### config.mk
export PLATFORM = asap7
export DESIGN_NAME = snn_wb_master
export DESIGN_NICKNAME = d
export VERILOG_FILES = /design/src/rtl/snn_wb_master.sv
export SDC_FILE = /design/constraint.sdc
export NUM_CORES = 1
export LEC_CHECK = 0
export BUFFER_PORTS_ARGS = -buffer_cell BUFx2_ASAP7_75t_R
export CAP_MARGIN = 0
export CORE_ASPECT_RATIO = 1.1
export CORE_MARGIN = 1.2
export CORE_UTILIZATION = 35
export CORNER = WC
export DETAILED_ROUTE_END_ITERATION = 7
export SYNTH_ARGS = -nofsm -noshare
export SYNTH_HDL_FRONTEND = slang
export SYNTH_SLANG_ARGS = --single-unit
### constraint.sdc
# times in ps, capacitances in fF
create_clock -name wb_clk_i -period 740 [get_ports wb_clk_i]
set_input_delay 37 -clock wb_clk_i [delete_from_list [all_inputs] [get_ports wb_clk_i]]
set_output_delay 37 -clock wb_clk_i [all_outputs]
set_load 1 [all_outputs]
### src/rtl/snn_wb_master.sv
// Wishbone classic initiator running one SNN inference step: write 8 spike words, trigger calc, read 8 result words.
// Optional SNN_WBM_TIMEOUT_EN adds a per-transfer ack timeout that aborts the step with err_o.
module snn_wb_master (
    input  logic         wb_clk_i,
    input  logic         wb_rst_i,
    input  logic         start_i,
    input  logic         core_sel_i,
    input  logic [255:0] spike_vec_i,
    output logic         busy_o,
    output logic         done_o,
    output logic         err_o,
    output logic [255:0] spike_out_o,
    output logic         wbm_cyc_o,
    output logic         wbm_stb_o,
    output logic         wbm_we_o,
    output logic [3:0]   wbm_sel_o,
    output logic [31:0]  wbm_adr_o,
    output logic [31:0]  wbm_dat_o,
    input  logic         wbm_ack_i,
    input  logic [31:0]  wbm_dat_i
);
    localparam logic [31:0] IMEM_BASE_0 = 32'h8000_0000;
    localparam logic [31:0] IMEM_BASE_1 = 32'h8001_0000;
    localparam logic [31:0] OMEM_BASE_0 = 32'h8004_0000;
    localparam logic [31:0] OMEM_BASE_1 = 32'h8005_0000;
    localparam logic [31:0] CALC_ADDR_0 = 32'h8003_0000;
    localparam logic [31:0] CALC_ADDR_1 = 32'h8003_0004;

    typedef enum logic [2:0] {
        S_IDLE, S_WR_SPK, S_WR_CALC, S_RD_OUT, S_GAP, S_DONE
    } state_t;

    state_t         r_state, w_state_nxt, r_pend;
    logic [2:0]     r_k;
    logic           r_core;
    logic [255:0]   r_spk;
    logic [255:0]   r_shadow;
    logic [255:0]   r_spike_out;
    logic           w_xfer;
    logic           w_timeout;
    logic           w_err;
    logic [31:0]    w_offs;

    assign w_xfer = (r_state == S_WR_SPK) || (r_state == S_WR_CALC) || (r_state == S_RD_OUT);
    assign w_offs = {27'd0, r_k, 2'b00};

`ifdef SNN_WBM_TIMEOUT_EN
    localparam logic [7:0] ACK_TIMEOUT = 8'd255;
    logic [7:0] r_to_cnt;
    logic       r_err;

    // Down-counter reloads whenever no transfer is pending; reaching zero without ack aborts.
    always_ff @(posedge wb_clk_i or negedge wb_rst_i) begin
        if (!wb_rst_i) begin
            r_to_cnt <= ACK_TIMEOUT - 8'd1;
            r_err    <= 1'b0;
        end else begin
            if (!w_xfer || wbm_ack_i) r_to_cnt <= ACK_TIMEOUT - 8'd1;
            else                      r_to_cnt <= r_to_cnt - 8'd1;
            if (r_state == S_IDLE && start_i) r_err <= 1'b0;
            else if (w_timeout)               r_err <= 1'b1;
        end
    end
    assign w_timeout = w_xfer && !wbm_ack_i && (r_to_cnt == 8'd0);
    assign w_err     = r_err;
`else
    assign w_timeout = 1'b0;
    assign w_err     = 1'b0;
`endif

    always_ff @(posedge wb_clk_i or negedge wb_rst_i) begin
        if (!wb_rst_i) r_state <= S_IDLE;
        else           r_state <= w_state_nxt;
    end

    always_comb begin
        w_state_nxt = r_state;
        case (r_state)
            S_IDLE:    if (start_i) w_state_nxt = S_WR_SPK;
            S_WR_SPK, S_WR_CALC: begin
                if (wbm_ack_i)      w_state_nxt = S_GAP;
                else if (w_timeout) w_state_nxt = S_DONE;
            end
            S_RD_OUT: begin
                if (wbm_ack_i)      w_state_nxt = (r_k == 3'd7) ? S_DONE : S_GAP;
                else if (w_timeout) w_state_nxt = S_DONE;
            end
            S_GAP:     w_state_nxt = r_pend;
            S_DONE:    w_state_nxt = S_IDLE;
            default:   w_state_nxt = S_IDLE;
        endcase
    end

    // Outputs are decoded from registered state only, so they are glitch-free and clear on reset.
    always_comb begin
        wbm_cyc_o = 1'b0;
        wbm_stb_o = 1'b0;
        wbm_we_o  = 1'b0;
        wbm_sel_o = 4'h0;
        wbm_adr_o = 32'd0;
        wbm_dat_o = 32'd0;
        busy_o    = (r_state != S_IDLE);
        done_o    = (r_state == S_DONE);
        err_o     = (r_state == S_DONE) && w_err;
        case (r_state)
            S_WR_SPK: begin
                wbm_we_o  = 1'b1;
                wbm_adr_o = (r_core ? IMEM_BASE_1 : IMEM_BASE_0) + w_offs;
                wbm_dat_o = r_spk[{r_k, 5'd0} +: 32];
            end
            S_WR_CALC: begin
                wbm_we_o  = 1'b1;
                wbm_adr_o = r_core ? CALC_ADDR_1 : CALC_ADDR_0;
                wbm_dat_o = 32'h1;
            end
            S_RD_OUT:  wbm_adr_o = (r_core ? OMEM_BASE_1 : OMEM_BASE_0) + w_offs;
            default: ;
        endcase
        if (w_xfer) begin
            wbm_cyc_o = 1'b1;
            wbm_stb_o = 1'b1;
            wbm_sel_o = 4'hF;
        end
    end

    always_ff @(posedge wb_clk_i or negedge wb_rst_i) begin
        if (!wb_rst_i) begin
            r_pend      <= S_IDLE;
            r_k         <= 3'd0;
            r_core      <= 1'b0;
            r_spk       <= '0;
            r_shadow    <= '0;
            r_spike_out <= '0;
        end else begin
            case (r_state)
                S_IDLE: if (start_i) begin
                    r_spk  <= spike_vec_i;
                    r_core <= core_sel_i;
                    r_k    <= 3'd0;
                end
                S_WR_SPK: if (wbm_ack_i) begin
                    r_k    <= r_k + 3'd1;
                    r_pend <= (r_k == 3'd7) ? S_WR_CALC : S_WR_SPK;
                end
                S_WR_CALC: if (wbm_ack_i) begin
                    r_k    <= 3'd0;
                    r_pend <= S_RD_OUT;
                end
                S_RD_OUT: if (wbm_ack_i) begin
                    r_shadow[{r_k, 5'd0} +: 32] <= wbm_dat_i;
                    r_k    <= r_k + 3'd1;
                    r_pend <= S_RD_OUT;
                end
                S_DONE: if (!w_err) r_spike_out <= r_shadow;
                default: ;
            endcase
        end
    end

    assign spike_out_o = r_spike_out;
endmodule

Word level (Yosys, flattened, before mapping)

Index checks and enable logic that the tools add are counted.

Register bits after elaboration: 778
Bits of input ports: 293
Output and inout bits: 330
Logic and storage cells: 63

$add $sub $neg: 4
Equality and inequality tests: 13
Shift operators: 3
Multiplexer cells: 22
Reductions and logical operators: 14

Operators by type and width:

| kind                        | count |
|---|---|
| $bwmux W256                 | 1 |
| $shift A32 B10 Y256 const A | 1 |
| $shiftx A256 B9 Y32         | 1 |
| $shiftx A32 B10 Y256        | 1 |
| $pmux W32 S3                | 1 |
| $add A32 B5 Y32             | 2 |
| $pmux W32 S2                | 1 |
| $mux W17                    | 2 |
| $mux W3                     | 9 |
| $pmux W3 S4                 | 1 |
| $neg A8 Y10                 | 1 |
| $eq A3 B3 Y1 const B        | 3 |
| $pmux W3 S3                 | 1 |
| $ne A2 B2 Y1 const B        | 4 |
| $eq A3 B2 Y1 const B        | 2 |
| $ne A2 B1 Y1 const B        | 3 |
| $pmux W3 S2                 | 1 |
| $reduce_and A3 Y1           | 2 |
| $reduce_bool A3 Y1          | 2 |
| $reduce_or A2 Y1            | 3 |
| $mux W4                     | 1 |
| $reduce_and A2 Y1           | 2 |
| $reduce_and A4 Y1           | 1 |
| $add A3 B1 Y3 const B       | 1 |
| other kinds (6)             | 9 |

Depth between registers and ports, before layout

Gate-level depths: netlist of run 1.

Depth in word-level cells: 4
Mapped depth: 8
Depth with buffers taken out: 6

Worst setup path after synthesis of run 1

OpenSTA, ideal clock, no wires.

Path kind: reg2out
From: register r_k[1]
To: output port wbm_dat_o[11]
Arrival time: 370.2 ps
Data required time: 703.0 ps
Path slack: 332.8 ps
Cell stages (with the launch flop): 8
Buffers on the path: 3
Path through: DFFASRHQNx1 BUFx3 INVx2 AND2x4 BUFx3 AOI22x1 OA211x2 BUFx2

Word-level cells in the longest chain between the ends: 2

RTL lines:

| element                | line | RTL |
|---|---|---|
| start, declared        | 34   | `logic [2:0] r_k;` |
| start signal, assigned | 142  | `r_k <= r_k + 3'd1;` |
| start signal, assigned | 151  | `r_k <= r_k + 3'd1;` |
| $shiftx A256 B9 Y32    | 109  | `wbm_dat_o = r_spk[{r_k, 5'd0} +: 32];` |
| $pmux W32 S2           | 105  | `case (r_state)` |
| end, declared          | 18   | `output logic [31:0] wbm_dat_o,` |

No other way between the ends.

Final worst setup path of run 1

From: register r_k[2]
To: output port wbm_dat_o[14]

The elaborated chain is that of the path after synthesis.

==> results.md, run 1 <==
* Pre-CTS setup slack at 171 ps
* HPWL Detailed at a little over 10 mm
* Slack of the critical path at around 33 ps
* First-pass GRT wire length at ~22 mm
* Buffer depth of the longest clock path at 3
* Share of layout cells above drive strength 1 at 43.3%
* CTS root buffer: BUFx8
* Initial Util at a little over a third
* Clock tree sinks at roughly 780
* Post-synth ARST share at 100%
* Slew Viols, Final at 0
* Die Y at 42.9 um
* CTS tree: done
* Drt pass-1 iters at 4
* Global-route usage over all layers at between 10% and 20%
* Finished Core Util at a little under half
* Non-filler instance count after layout at about 6.2k
* GRT M2 Usage at a little over a quarter
* DR DRC count at 0
* Crit path time final at roughly 710 ps
* Crit path launch type: flop
* Mapped cell area at about 520 um^2
* IO buf count at 596
* Antenna cells at 0
* Commonest cells in the netlist: 777 x DFFASRHQNx1, 455 x INVx1, 420 x NOR2x1, 379 x AO21x1, 296 x NAND2x1
* Synth area leaders: DFFASRHQNx1 56%, NOR2x1 7.0%, AO21x1 6.3%, OA21x2 5.0%, NAND2x1 5.0%
* Most common cell in the netlist: DFFASRHQNx1
* Status: complete, no violations
* Worst-path maximum fanout at 37
* Vias/cell at 6.71
* Clock Latency Late Sink at around 160 ps
* Sw Share at between 30% and 40%
* Hold_ws at 11.8 ps
* Setup TNS at 0 ps
* Synthesis-to-layout area growth at 33.1%
* Placed instance count at between 4k and 5k
* Layout Nets at between 6k and 7k
* Max_slew headroom at between 10 and 15%
* Crit path largest cell delay at 111 ps
* FP Rows at 149
* Internal power at 3.02 mW
* Worst-path cell chain: BUFx3 > AND2x4 > AOI22x1 > OA211x2 > BUFx2
* Endpoint class of the critical path: primary output
* Hold Violations, Final at 0
* Final setup vio count at 0
* Worst EP required at 703 ps
* Grt total ovfl at 0
* Worst Clk Skew at roughly 21 ps
* WL final at between 15 and 20 mm
* RSZ-0062 raised after global routing: no
* Sw power at between 1.5 and 2 mW
* Global-route track usage on M3 at between 10% and 20%
* CP delay by family, top: compound AO/OA/AOI/OAI gates
* Crit Path Category: reg -> out
* H-Tree Depth at 2
* Worst vdd ir at approximately 0.0032 V
* Die area at approximately 1700 um^2
* Io pins at between 600 and 700
* Achievable frequency at approximately 1.4 GHz
* Design area at 696 um^2
* Num CTS Buffers at between 40 and 50
* Worst Tran Pin Value at roughly 280 ps
* Buf/Inv on CP at 2
* Cell Pwr Density at roughly 6600 nW/um^2
* Iter 0 DRT Violations at about 1.2k
* Reg-to-reg slack, setup at 144 ps
* Sequential fraction of the synthesis area at a little under three fifths
* Area after DPL at ~600 um^2
* Hold Crit Class: in -> async
* Register share of total power at 37.9%
* Slowest CP cell: AND2x4
* Grt M4 use at 4.01%
* Leakage at between 6000 and 7000 nW
* Vias post-DR at between 40k and 50k
* Synth Flop Type: DFFASRHQNx1
* Routed wire per std cell at between 2 and 3 um
* Largest net degree at the start of global routing at between 80 and 90
* Combinational group share of total power at between 40% and 50%
* Avg Cell Area, Syn at 0.153 um^2
* Biggest area consumer among synthesized cells: DFFASRHQNx1
* Busiest grt layer: M2
* Clock-pin slew of the registers on the worst-case setup and hold paths at between 20 and 25 ps
* Placeable core area at 1480 um^2
* Critical path arrival at between 600 and 700 ps
* Tcrit/Tclk final at between 90 and 100%
* Post-Syn Instances at about 3.4k
* Total Power at roughly 4.6 mW
* Final ANT Viol Nets at 0
* Die width at ~39 um
* Synth Register Bits at between 700 and 800
* Clock Power Share at approximately 17%
* Vias in the first global route at approximately 35k
* Synth Warn # at 1
* Post-synth top area share at 56.3%
* Max cap viols at 0
* Distinct cells, synth at 35
* GPL Wtd Cong at about 0.58
==> worst min-delay path, delay by kind of cell <==
kind,cells,cell delay [ps]
buffers and inverters,5,170
==> registers in the layout, indices dropped and copies added (netlist names) <==
register	cells
r_core	1
r_spk	256
r_k	3
r_shadow	256
r_pend	2
spike_out_o	256
r_state	3
==> placed cells by master, fill, tap and decap left out, types with 2 or more instances in the layout <==
master / count
TIELOx1: 26
AOI21x1: 2
BUFx6f: 15
BUFx16f: 41
AND3x2: 3
INVx3: 5
OA21x2: 256
AO221x1: 31
AND2x4: 5
NAND2x2: 2
INVx4: 3
OR3x1: 4
AND3x1: 104
AO21x1: 379
NOR2x1: 420
CKINVDCx16: 2
BUFx3: 15
INVx2: 2
INVx1: 454
AND2x2: 67
NAND2x1: 296
AND5x1: 3
BUFx8: 13
DFFASRHQNx1: 777
AO21x2: 203
AO32x1: 3
TIEHIx1: 777
AND4x1: 6
BUFx2: 1798
BUFx10: 9
AOI22x1: 31
OA211x2: 65
BUFx5: 22
==> power groups by stage <==
| stage | combinational, mW | clock [mW] | sequential [mW] |
|---|---|---|---|
| 2_1_floorplan | 1.45 | 0 | 1.73 |
| 3_3_place_gp | 1.77 | 0 | 1.76 |
| 3_5_place_dp | 1.78 | 0 | 1.76 |
| 4_1_cts | 2.06 | 0.769 | 1.75 |
| 5_1_grt | 2.20 | 0.798 | 1.77 |
| 6_report | 2.11 | 0.763 | 1.75 |
==> routing by layer <==
metal | part of all wire [%] | vias up | wire length, um
M1 | - | 14800 | -
M2 | 36 | 22900 | 5590
M3 | 45 | 3662 | 6980
M4 | 17 | 315 | 2650
M5 | 2.7 | 8 | 417
M6 | 0.032 | 0 | 5
M7 | 0 | - | 0
==> repair_timing <==
| item | CTS | global route |
|---|---|---|
| hold buffers | 1012 | 150 |
| endpoints found under the hold margin | 605 | 150 |
| cloned | 0 | 0 |
| setup buffers | 0 | 5 |
| endpoints found under the setup margin | 1 | 5 |
==> logic make-up (layout without fill, tap and decap cells) <==
| logic type | Yosys count | after routing | synth area share, % |
|---|---|---|---|
| AND/OR/NAND/NOR | 913 | 913 | 15.4 |
| other | 2 | 803 | 0.0167 |
| AO/OA/AOI/OAI | 974 | 974 | 18.7 |
| buffers and inverters | 750 | 2383 | 9.56 |
| flip-flops | 777 | 777 | 56.3 |
==> cell type report <==
| type | count | area (um^2) |
|---|---|---|
| inverter | 457 | 20.0 |
| timing repair buffer | 1845 | 137 |
| multi-input combinational | 1887 | 178 |
| clock inverter | 13 | 2.60 |
| tap | 373 | 10.9 |
| fill | 6984 | 783 |
| tie | 803 | 35.1 |
| sequential | 777 | 295 |
| clock buffer | 68 | 17.5 |
==> final timing paths <==
| check | startpoint | endpoint | cells past startpoint |
|---|---|---|---|
| worst max-delay path | r_k[2] | wbm_dat_o[14] | 5 |
| worst min-delay path | wb_rst_i | spike_out_o[118] | 5 |
| worst max register to register | r_state[0] | r_spk[49] | 7 |
| worst min register to register | r_shadow[191] | spike_out_o[191] | 2 |
| max in group asynchronous | wb_rst_i | r_spk[110] | 5 |
| min in group wb_clk_i | spike_vec_i[26] | r_spk[26] | 6 |
Note: power is estimated with default switching activity, not from simulation.
==> run 2: changes to the inputs <==
--- a/config.mk
+++ b/config.mk
@@ -12,6 +12,7 @@
 export CORE_UTILIZATION = 35
 export CORNER = WC
 export DETAILED_ROUTE_END_ITERATION = 7
+export RECOVER_POWER = 50
 export SYNTH_ARGS = -nofsm -noshare
 export SYNTH_HDL_FRONTEND = slang
 export SYNTH_SLANG_ARGS = --single-unit
==> run 2 against run 1 <==
- the run now ends with slew limit unresolved
- maximum frequency is 1.1% lower
- hold slack improved by 5.8 ps
- power about the same
- routed wire length about the same
- combinational power barely moved
- register-to-register slack worse by 2 ps
- count of clock-buffer cells in the layout is the same
- clock skew up 0.081 ps
- utilization barely moved
- die area stayed put
- critical endpoint is now wbm_dat_o[27]
==> results.md, run 2 (same netlist as run 1, synthesis figures left out) <==
* Reg2Reg Depth at 6 (-1)
* Placed instance count at 4975 (unchanged)
* Synthesis-to-layout area growth at 33.0% (about the same)
* Worst Clk Skew at 20.6 ps (+0.0811 ps)
* Share of layout cells above drive strength 1 at 43.3% (unchanged)
* CTS tree: done
* Layout Nets at 6110 (unchanged)
* Vias in the first global route at 35.3k (unchanged)
* Most common cell after layout, fill and taps aside: BUFx2
* Vias/cell at 6.71 (about the same)
* First-pass GRT wire length at 21.9 mm (unchanged)
* Max cap viols at 0 (unchanged)
* Hold_ws at 17.6 ps (+5.80 ps)
* Max_slew headroom at -49.3% (-63 points)
* WL final at 15.6 mm (about the same)
* DR DRC count at 0 (unchanged)
* Worst Tran Pin Value at 478 ps (+202 ps)
* Endpoint class of the critical path: primary output
* Crit path launch type: flop
* Io pins at 623 (unchanged)
* Crit Path Category: reg -> out
* Critical path arrival at 677 ps (+8 ps)
* Area after DPL at 591 um^2 (unchanged)
* HPWL Detailed at 10.3 mm (unchanged)
* Final ANT Viol Nets at 0 (unchanged)
* Min-Delay Path Depth at 6
* Final setup vio count at 0 (unchanged)
* Crit path time final at 714 ps (+7.65 ps)
* Num CTS Buffers at 46 (unchanged)
* Hold Violations, Final at 0 (unchanged)
* Slack of the critical path at 25.7 ps (-7.65 ps)
* Commonest non-fill, non-tap cells in the layout: 1814 x BUFx2, 777 x DFFASRHQNx1, 777 x TIEHIx1
* Die Y at 42.9 um (unchanged)
* Wire length on M3 at 7.01 mm (+0.50%)
* CTS root buffer: BUFx8
* Worst-path maximum fanout at 37 (unchanged)
* Filler cells at 6999 (+0.21%)
* Status: finished with violations
* Slew Viols, Final at 499 (+499)
* Pre-CTS setup slack at 171 ps (unchanged)
* Die area at 1690 um^2 (unchanged)
* Global-route usage over all layers at 10.4% (unchanged)
* Worst EP required at 703 ps (about the same)
* Initial Util at 35.3% (unchanged)
* Clock Latency Late Sink at 158 ps (about the same)
* WL M4 at 2.63 mm (-0.68%)
* Design area at 695 um^2 (about the same)
* M2 WL at 5.61 mm (+0.34%)
* IO buf count at 596 (unchanged)
* Setup TNS at 0 ps (unchanged)
* Antenna cells at 0 (unchanged)
* Clock tree sinks at 777 (unchanged)
* FP Rows at 149 (unchanged)
* Grt total ovfl at 0 (unchanged)
* GPL Wtd Cong at 0.581 (unchanged)
* Hold Crit Class: in -> reg
* Drt pass-1 iters at 4 (unchanged)
* Leakage at 6780 nW (-0.25%)
* Placeable core area at 1480 um^2 (unchanged)
* Buffer depth of the longest clock path at 3 (unchanged)
* Routed wire per std cell at 2.51 um (about the same)
* Die width at 39.3 um (unchanged)
* Register Area at 295 um^2 (unchanged)
* Achievable frequency at 1.40 GHz (-1.1%)
* Iter 0 DRT Violations at 1248 (+2.0%)
* H-Tree Depth at 2 (unchanged)
* Cell Pwr Density at 6650 nW/um^2 (+0.13%)
* Failing checks: slew limit
* Vias post-DR at 41.7k (+0.041%)
* RSZ-0062 raised after global routing: no
* Clock-pin slew of the registers on the worst-case setup and hold paths at 25 ps (about the same)
* Tcrit/Tclk final at 96.5% (+1.0 points)
* Area of the multi-input gates at 178 um^2 (unchanged)
* Largest net degree at the start of global routing at 87 (unchanged)
* Worst vdd ir at 0.00319 V (about the same)
* Non-filler instance count after layout at 6223 (unchanged)
run 2: changes by cell type in the layout (fill, tap and decap cells not counted):
cell    change
BUFx2      +16
BUFx5       -7
BUFx3       -6
BUFx6f      -2
BUFx8       -1
run 2: area by class of cell:
class	instances	share of cell area [%]
timing repair buffer	1845	19.6
tie	803	5.05
tap	373	1.56
inverter	457	2.88
sequential	777	42.4
multi-input combinational	1887	25.7
clock buffer	68	2.52
clock inverter	13	0.373
run 2: critical path, cell delays in order, from the launching register on:
cell and delay (ps):
DFFASRHQNx1 88, BUFx3 81, AND2x4 111, AOI22x1 81, OA211x2 88, BUFx2 36
run 2: power breakdown:
group | internal (mW) | leakage, nW | switching (mW) | total, mW
sequential | 1.51 | 1960 | 0.241 | 1.75
clock | 0.401 | 405 | 0.361 | 0.763
combinational | 1.11 | 4410 | 0.991 | 2.11
run 2: stage by stage:
step	utilization, %	power [mW]
6_report	47.0	4.62
3_3_place_gp	39.9	3.53
4_1_cts	46.3	4.58
3_5_place_dp	39.9	3.54
5_1_grt	47.0	4.77
2_1_floorplan	-	3.17
run 2: metal layers:
metal | GRT usage [%] | part of all wire [%] | vias to the layer above
M1 | - | - | 14800
M2 | 26.8 | 36 | 23000
M3 | 19.5 | 45 | 3675
M4 | 4.01 | 17 | 312
M5 | 1.32 | 2.5 | 6
M6 | 0 | 0.0064 | 0
M7 | 0 | 0 | -
run 2: final timing paths:
kind	to	slack, ps	startpoint
worst max-delay path	wbm_dat_o[27]	26	r_k[2]
worst min-delay path	r_spk[26]	18	spike_vec_i[26]
worst max register to register	r_spk[237]	141	r_state[0]
worst min register to register	spike_out_o[191]	82	r_shadow[191]
max in group asynchronous	r_spk[250]	424	wb_rst_i
min in group asynchronous	r_shadow[64]	110	wb_rst_i
run 2: timing repair:
| item | 4_1_cts | 5_1_grt |
|---|---|---|
| hold buffers | 1012 | 150 |
| setup buffers | 0 | 5 |
| endpoints found under the hold margin | 605 | 150 |
| endpoints found under the setup margin | 1 | 5 |
==> run 3: changes to the inputs <==
==> constraint.sdc (replaced) <==
# times in ps, capacitances in fF
create_clock -name wb_clk_i -period 740 [get_ports wb_clk_i]
set_input_delay 37 -clock wb_clk_i [delete_from_list [all_inputs] [get_ports wb_clk_i]]
set_output_delay 37 -clock wb_clk_i [all_outputs]
set_load 10 [all_outputs]
==> run 3 against run 2 <==
- the run still ends with slew limit unresolved
- largest cell class unchanged
- first-iteration DRC count up 0.16%
- die area is the same
- register-to-register slack lost 9 ps
- utilization is 0.22 points higher
- count of clock-buffer cells in the layout up 3
- via count about the same
- maximum frequency down 0.80%
==> results.md, run 3 (same netlist as run 1, synthesis figures left out) <==
* Status: finished with violations
* Failing checks: slew limit
* Final setup vio count at 0 (unchanged)
* Achievable frequency at 1.39 GHz (-0.80%)
* Crit path time final at 720 ps (+5.74 ps)
* Register Area at 295 um^2 (unchanged)
* Crit Path Category: reg -> out
* FP Rows at 149 (unchanged)
* Reg2Reg Depth at 7 (+1)
* RSZ-0062 raised after global routing: no
* Layout Nets at 6133 (+0.38%)
* Synthesis-to-layout area growth at 33.6%
* Tcrit/Tclk final at 97.3% (+0.78 points)
* Reg-to-reg slack, setup at 133 ps (-9 ps)
* Num CTS Buffers at 46 (unchanged)
* Worst Tran Pin Value at 643 ps (+165 ps)
* Critical path arrival at 683 ps (+6 ps)
* Hold Crit Class: in -> reg
* Crit path launch: r_k[0]
* Placed instance count at 4994 (+0.38%)
* Die width at 39.3 um (unchanged)
* Die area at 1690 um^2 (unchanged)
* Endpoint class of the critical path: primary output
* Vias post-DR at 41.7k (-0.098%)
* Drt pass-1 iters at 4 (unchanged)
* Clock Latency Late Sink at 150 ps (-8 ps)
* Vias/cell at 6.67 (-0.53%)
* Slew Viols, Final at 525 (+5.2%)
* Final ANT Viol Nets at 0 (unchanged)
* Clock-pin slew of the registers on the worst-case setup and hold paths at 23 ps (-2 ps)
* First-pass GRT wire length at 22.0 mm (+0.34%)
* WL final at 15.6 mm (-0.28%)
* Max_slew headroom at -101% (-52 points)
* Iter 0 DRT Violations at 1250 (+0.16%)
* Clock tree sinks at 777 (unchanged)
* Crit path capture: wbm_dat_o[14]
* Worst vdd ir at 0.00476 V (+49%)
* HPWL Detailed at 10.3 mm (about the same)
* Area after DPL at 593 um^2 (+0.37%)
* Combinational group share of total power at 51.8% (+6.2 points)
* Filler cells at 6979 (-0.29%)
* Leakage at 6880 nW (+1.5%)
* DR DRC count at 0 (unchanged)
* IO buf count at 596 (unchanged)
* Routed wire per std cell at 2.50 um (-0.71%)
* Worst EP required at 703 ps (about the same)
* Design area at 699 um^2 (+0.47%)
* Share of layout cells above drive strength 1 at 43.5% (+0.24 points)
* GPL Wtd Cong at 0.591 (+1.8%)
* Max cap viols at 0 (unchanged)
* Worst r2r dst: r_spk[195]
* RR Startpoint: r_state[2]
* Placeable core area at 1480 um^2 (unchanged)
* Worst-path maximum fanout at 90 (+140%)
* Io pins at 623 (unchanged)
* Initial Util at 35.3% (unchanged)
* Clock Power Share at 14.9% (-1.6 points)
* Largest net degree at the start of global routing at 91 (+4.6%)
* Sw power at 2.19 mW (+38%)
* Setup TNS at 0 ps (unchanged)
* Area of the multi-input gates at 178 um^2 (about the same)
* Worst Clk Skew at 14.6 ps (-5.97 ps)
* CTS tree: done
* Vias in the first global route at 36.0k (+2.0%)
* Grt total ovfl at 0 (unchanged)
* Non-filler instance count after layout at 6250 (+0.43%)
* Global-route usage over all layers at 10.5% (+0.022 points)
* H-Tree Depth at 2 (unchanged)
* Buffer depth of the longest clock path at 3 (unchanged)
* Crit path launch type: flop
* Most common cell after layout, fill and taps aside: BUFx2
* Cell Pwr Density at 7520 nW/um^2 (+13%)
* CTS root buffer: BUFx8
* Register share of total power at 33.3% (-4.6 points)
* Internal power at 3.06 mW (+1.2%)
* Sw Share at 41.7% (+7.2 points)
* Hold Violations, Final at 0 (unchanged)
* Antenna cells at 0 (unchanged)
* Die Y at 42.9 um (unchanged)
* Commonest non-fill, non-tap cells in the layout: 1816 x BUFx2, 777 x DFFASRHQNx1, 777 x TIEHIx1
[run 3: cell types whose count changed in the layout (fill, tap and decap cells not counted), sizes merged]
cell and change:
INV +3, CKINVDC -2, BUF +26
[run 3: area by class of cell]
cell class	instances	area share (%)
flip-flops and latches	777	42.2
inverters	457	2.87
multi-input cells	1887	25.5
clock buffers	71	2.65
clock inverters	14	0.309
repair buffers	1868	19.9
well taps	373	1.56
tie cells	803	5.03
[run 3: worst min-delay path by stage]
stage,from,endpoint,slack [ps],cells past startpoint
2_1_floorplan,wb_rst_i,r_core,9,0
3_3_place_gp,wb_rst_i,spike_out_o[58],69,1
3_5_place_dp,wb_rst_i,spike_out_o[58],69,1
4_1_cts,spike_vec_i[2],r_spk[2],-12,5
5_1_grt,spike_vec_i[251],r_spk[251],5,6
6_report,wbm_ack_i,r_state[1],20,5
[run 3: per-stage QoR]
| step | hold WS, ps | total power [mW] | setup slack, ps | util [%] |
|---|---|---|---|---|
| 2_1_floorplan | 8.75 | 3.78 | 308 | - |
| 3_3_place_gp | 68.7 | 4.15 | 163 | 40.1 |
| 3_5_place_dp | 68.5 | 4.16 | 161 | 40.1 |
| 4_1_cts | -12.1 | 5.21 | 1.75 | 46.5 |
| 5_1_grt | 4.85 | 5.41 | 2.55 | 47.2 |
| 6_report | 19.7 | 5.25 | 20.0 | 47.2 |
[run 3: repair_timing]
item	4_1_cts	5_1_grt
hold buffers	1017	146
hold endpoints to repair	595	146
setup endpoints to repair	23	29
setup buffers	0	8
[run 3: critical path, cell delays in order (launching register included)]
cell,delay (ps)
DFFASRHQNx1,142
BUFx16f,66
AND2x2,65
AO21x1,43
AOI22x1,45
OA211x2,59
BUFx2,61
[run 3: power groups by stage]
stage | sequential, mW | clock (mW) | combinational (mW)
after floorplan | 1.73 | 0 | 2.05
after global placement | 1.77 | 0 | 2.38
after detailed placement | 1.77 | 0 | 2.39
after CTS | 1.75 | 0.787 | 2.68
after global routing | 1.77 | 0.819 | 2.82
final | 1.75 | 0.781 | 2.72
[run 3: routing by layer]
metal,routed length [um],vias up,share of wire [%],GRT usage [%]
M1,-,14900,-,-
M2,5470,23000,35,25.8
M3,7010,3543,45,19.4
M4,2700,324,17,4.88
M5,424,8,2.7,1.63
M6,6,0,0.038,0
M7,0,-,0,0
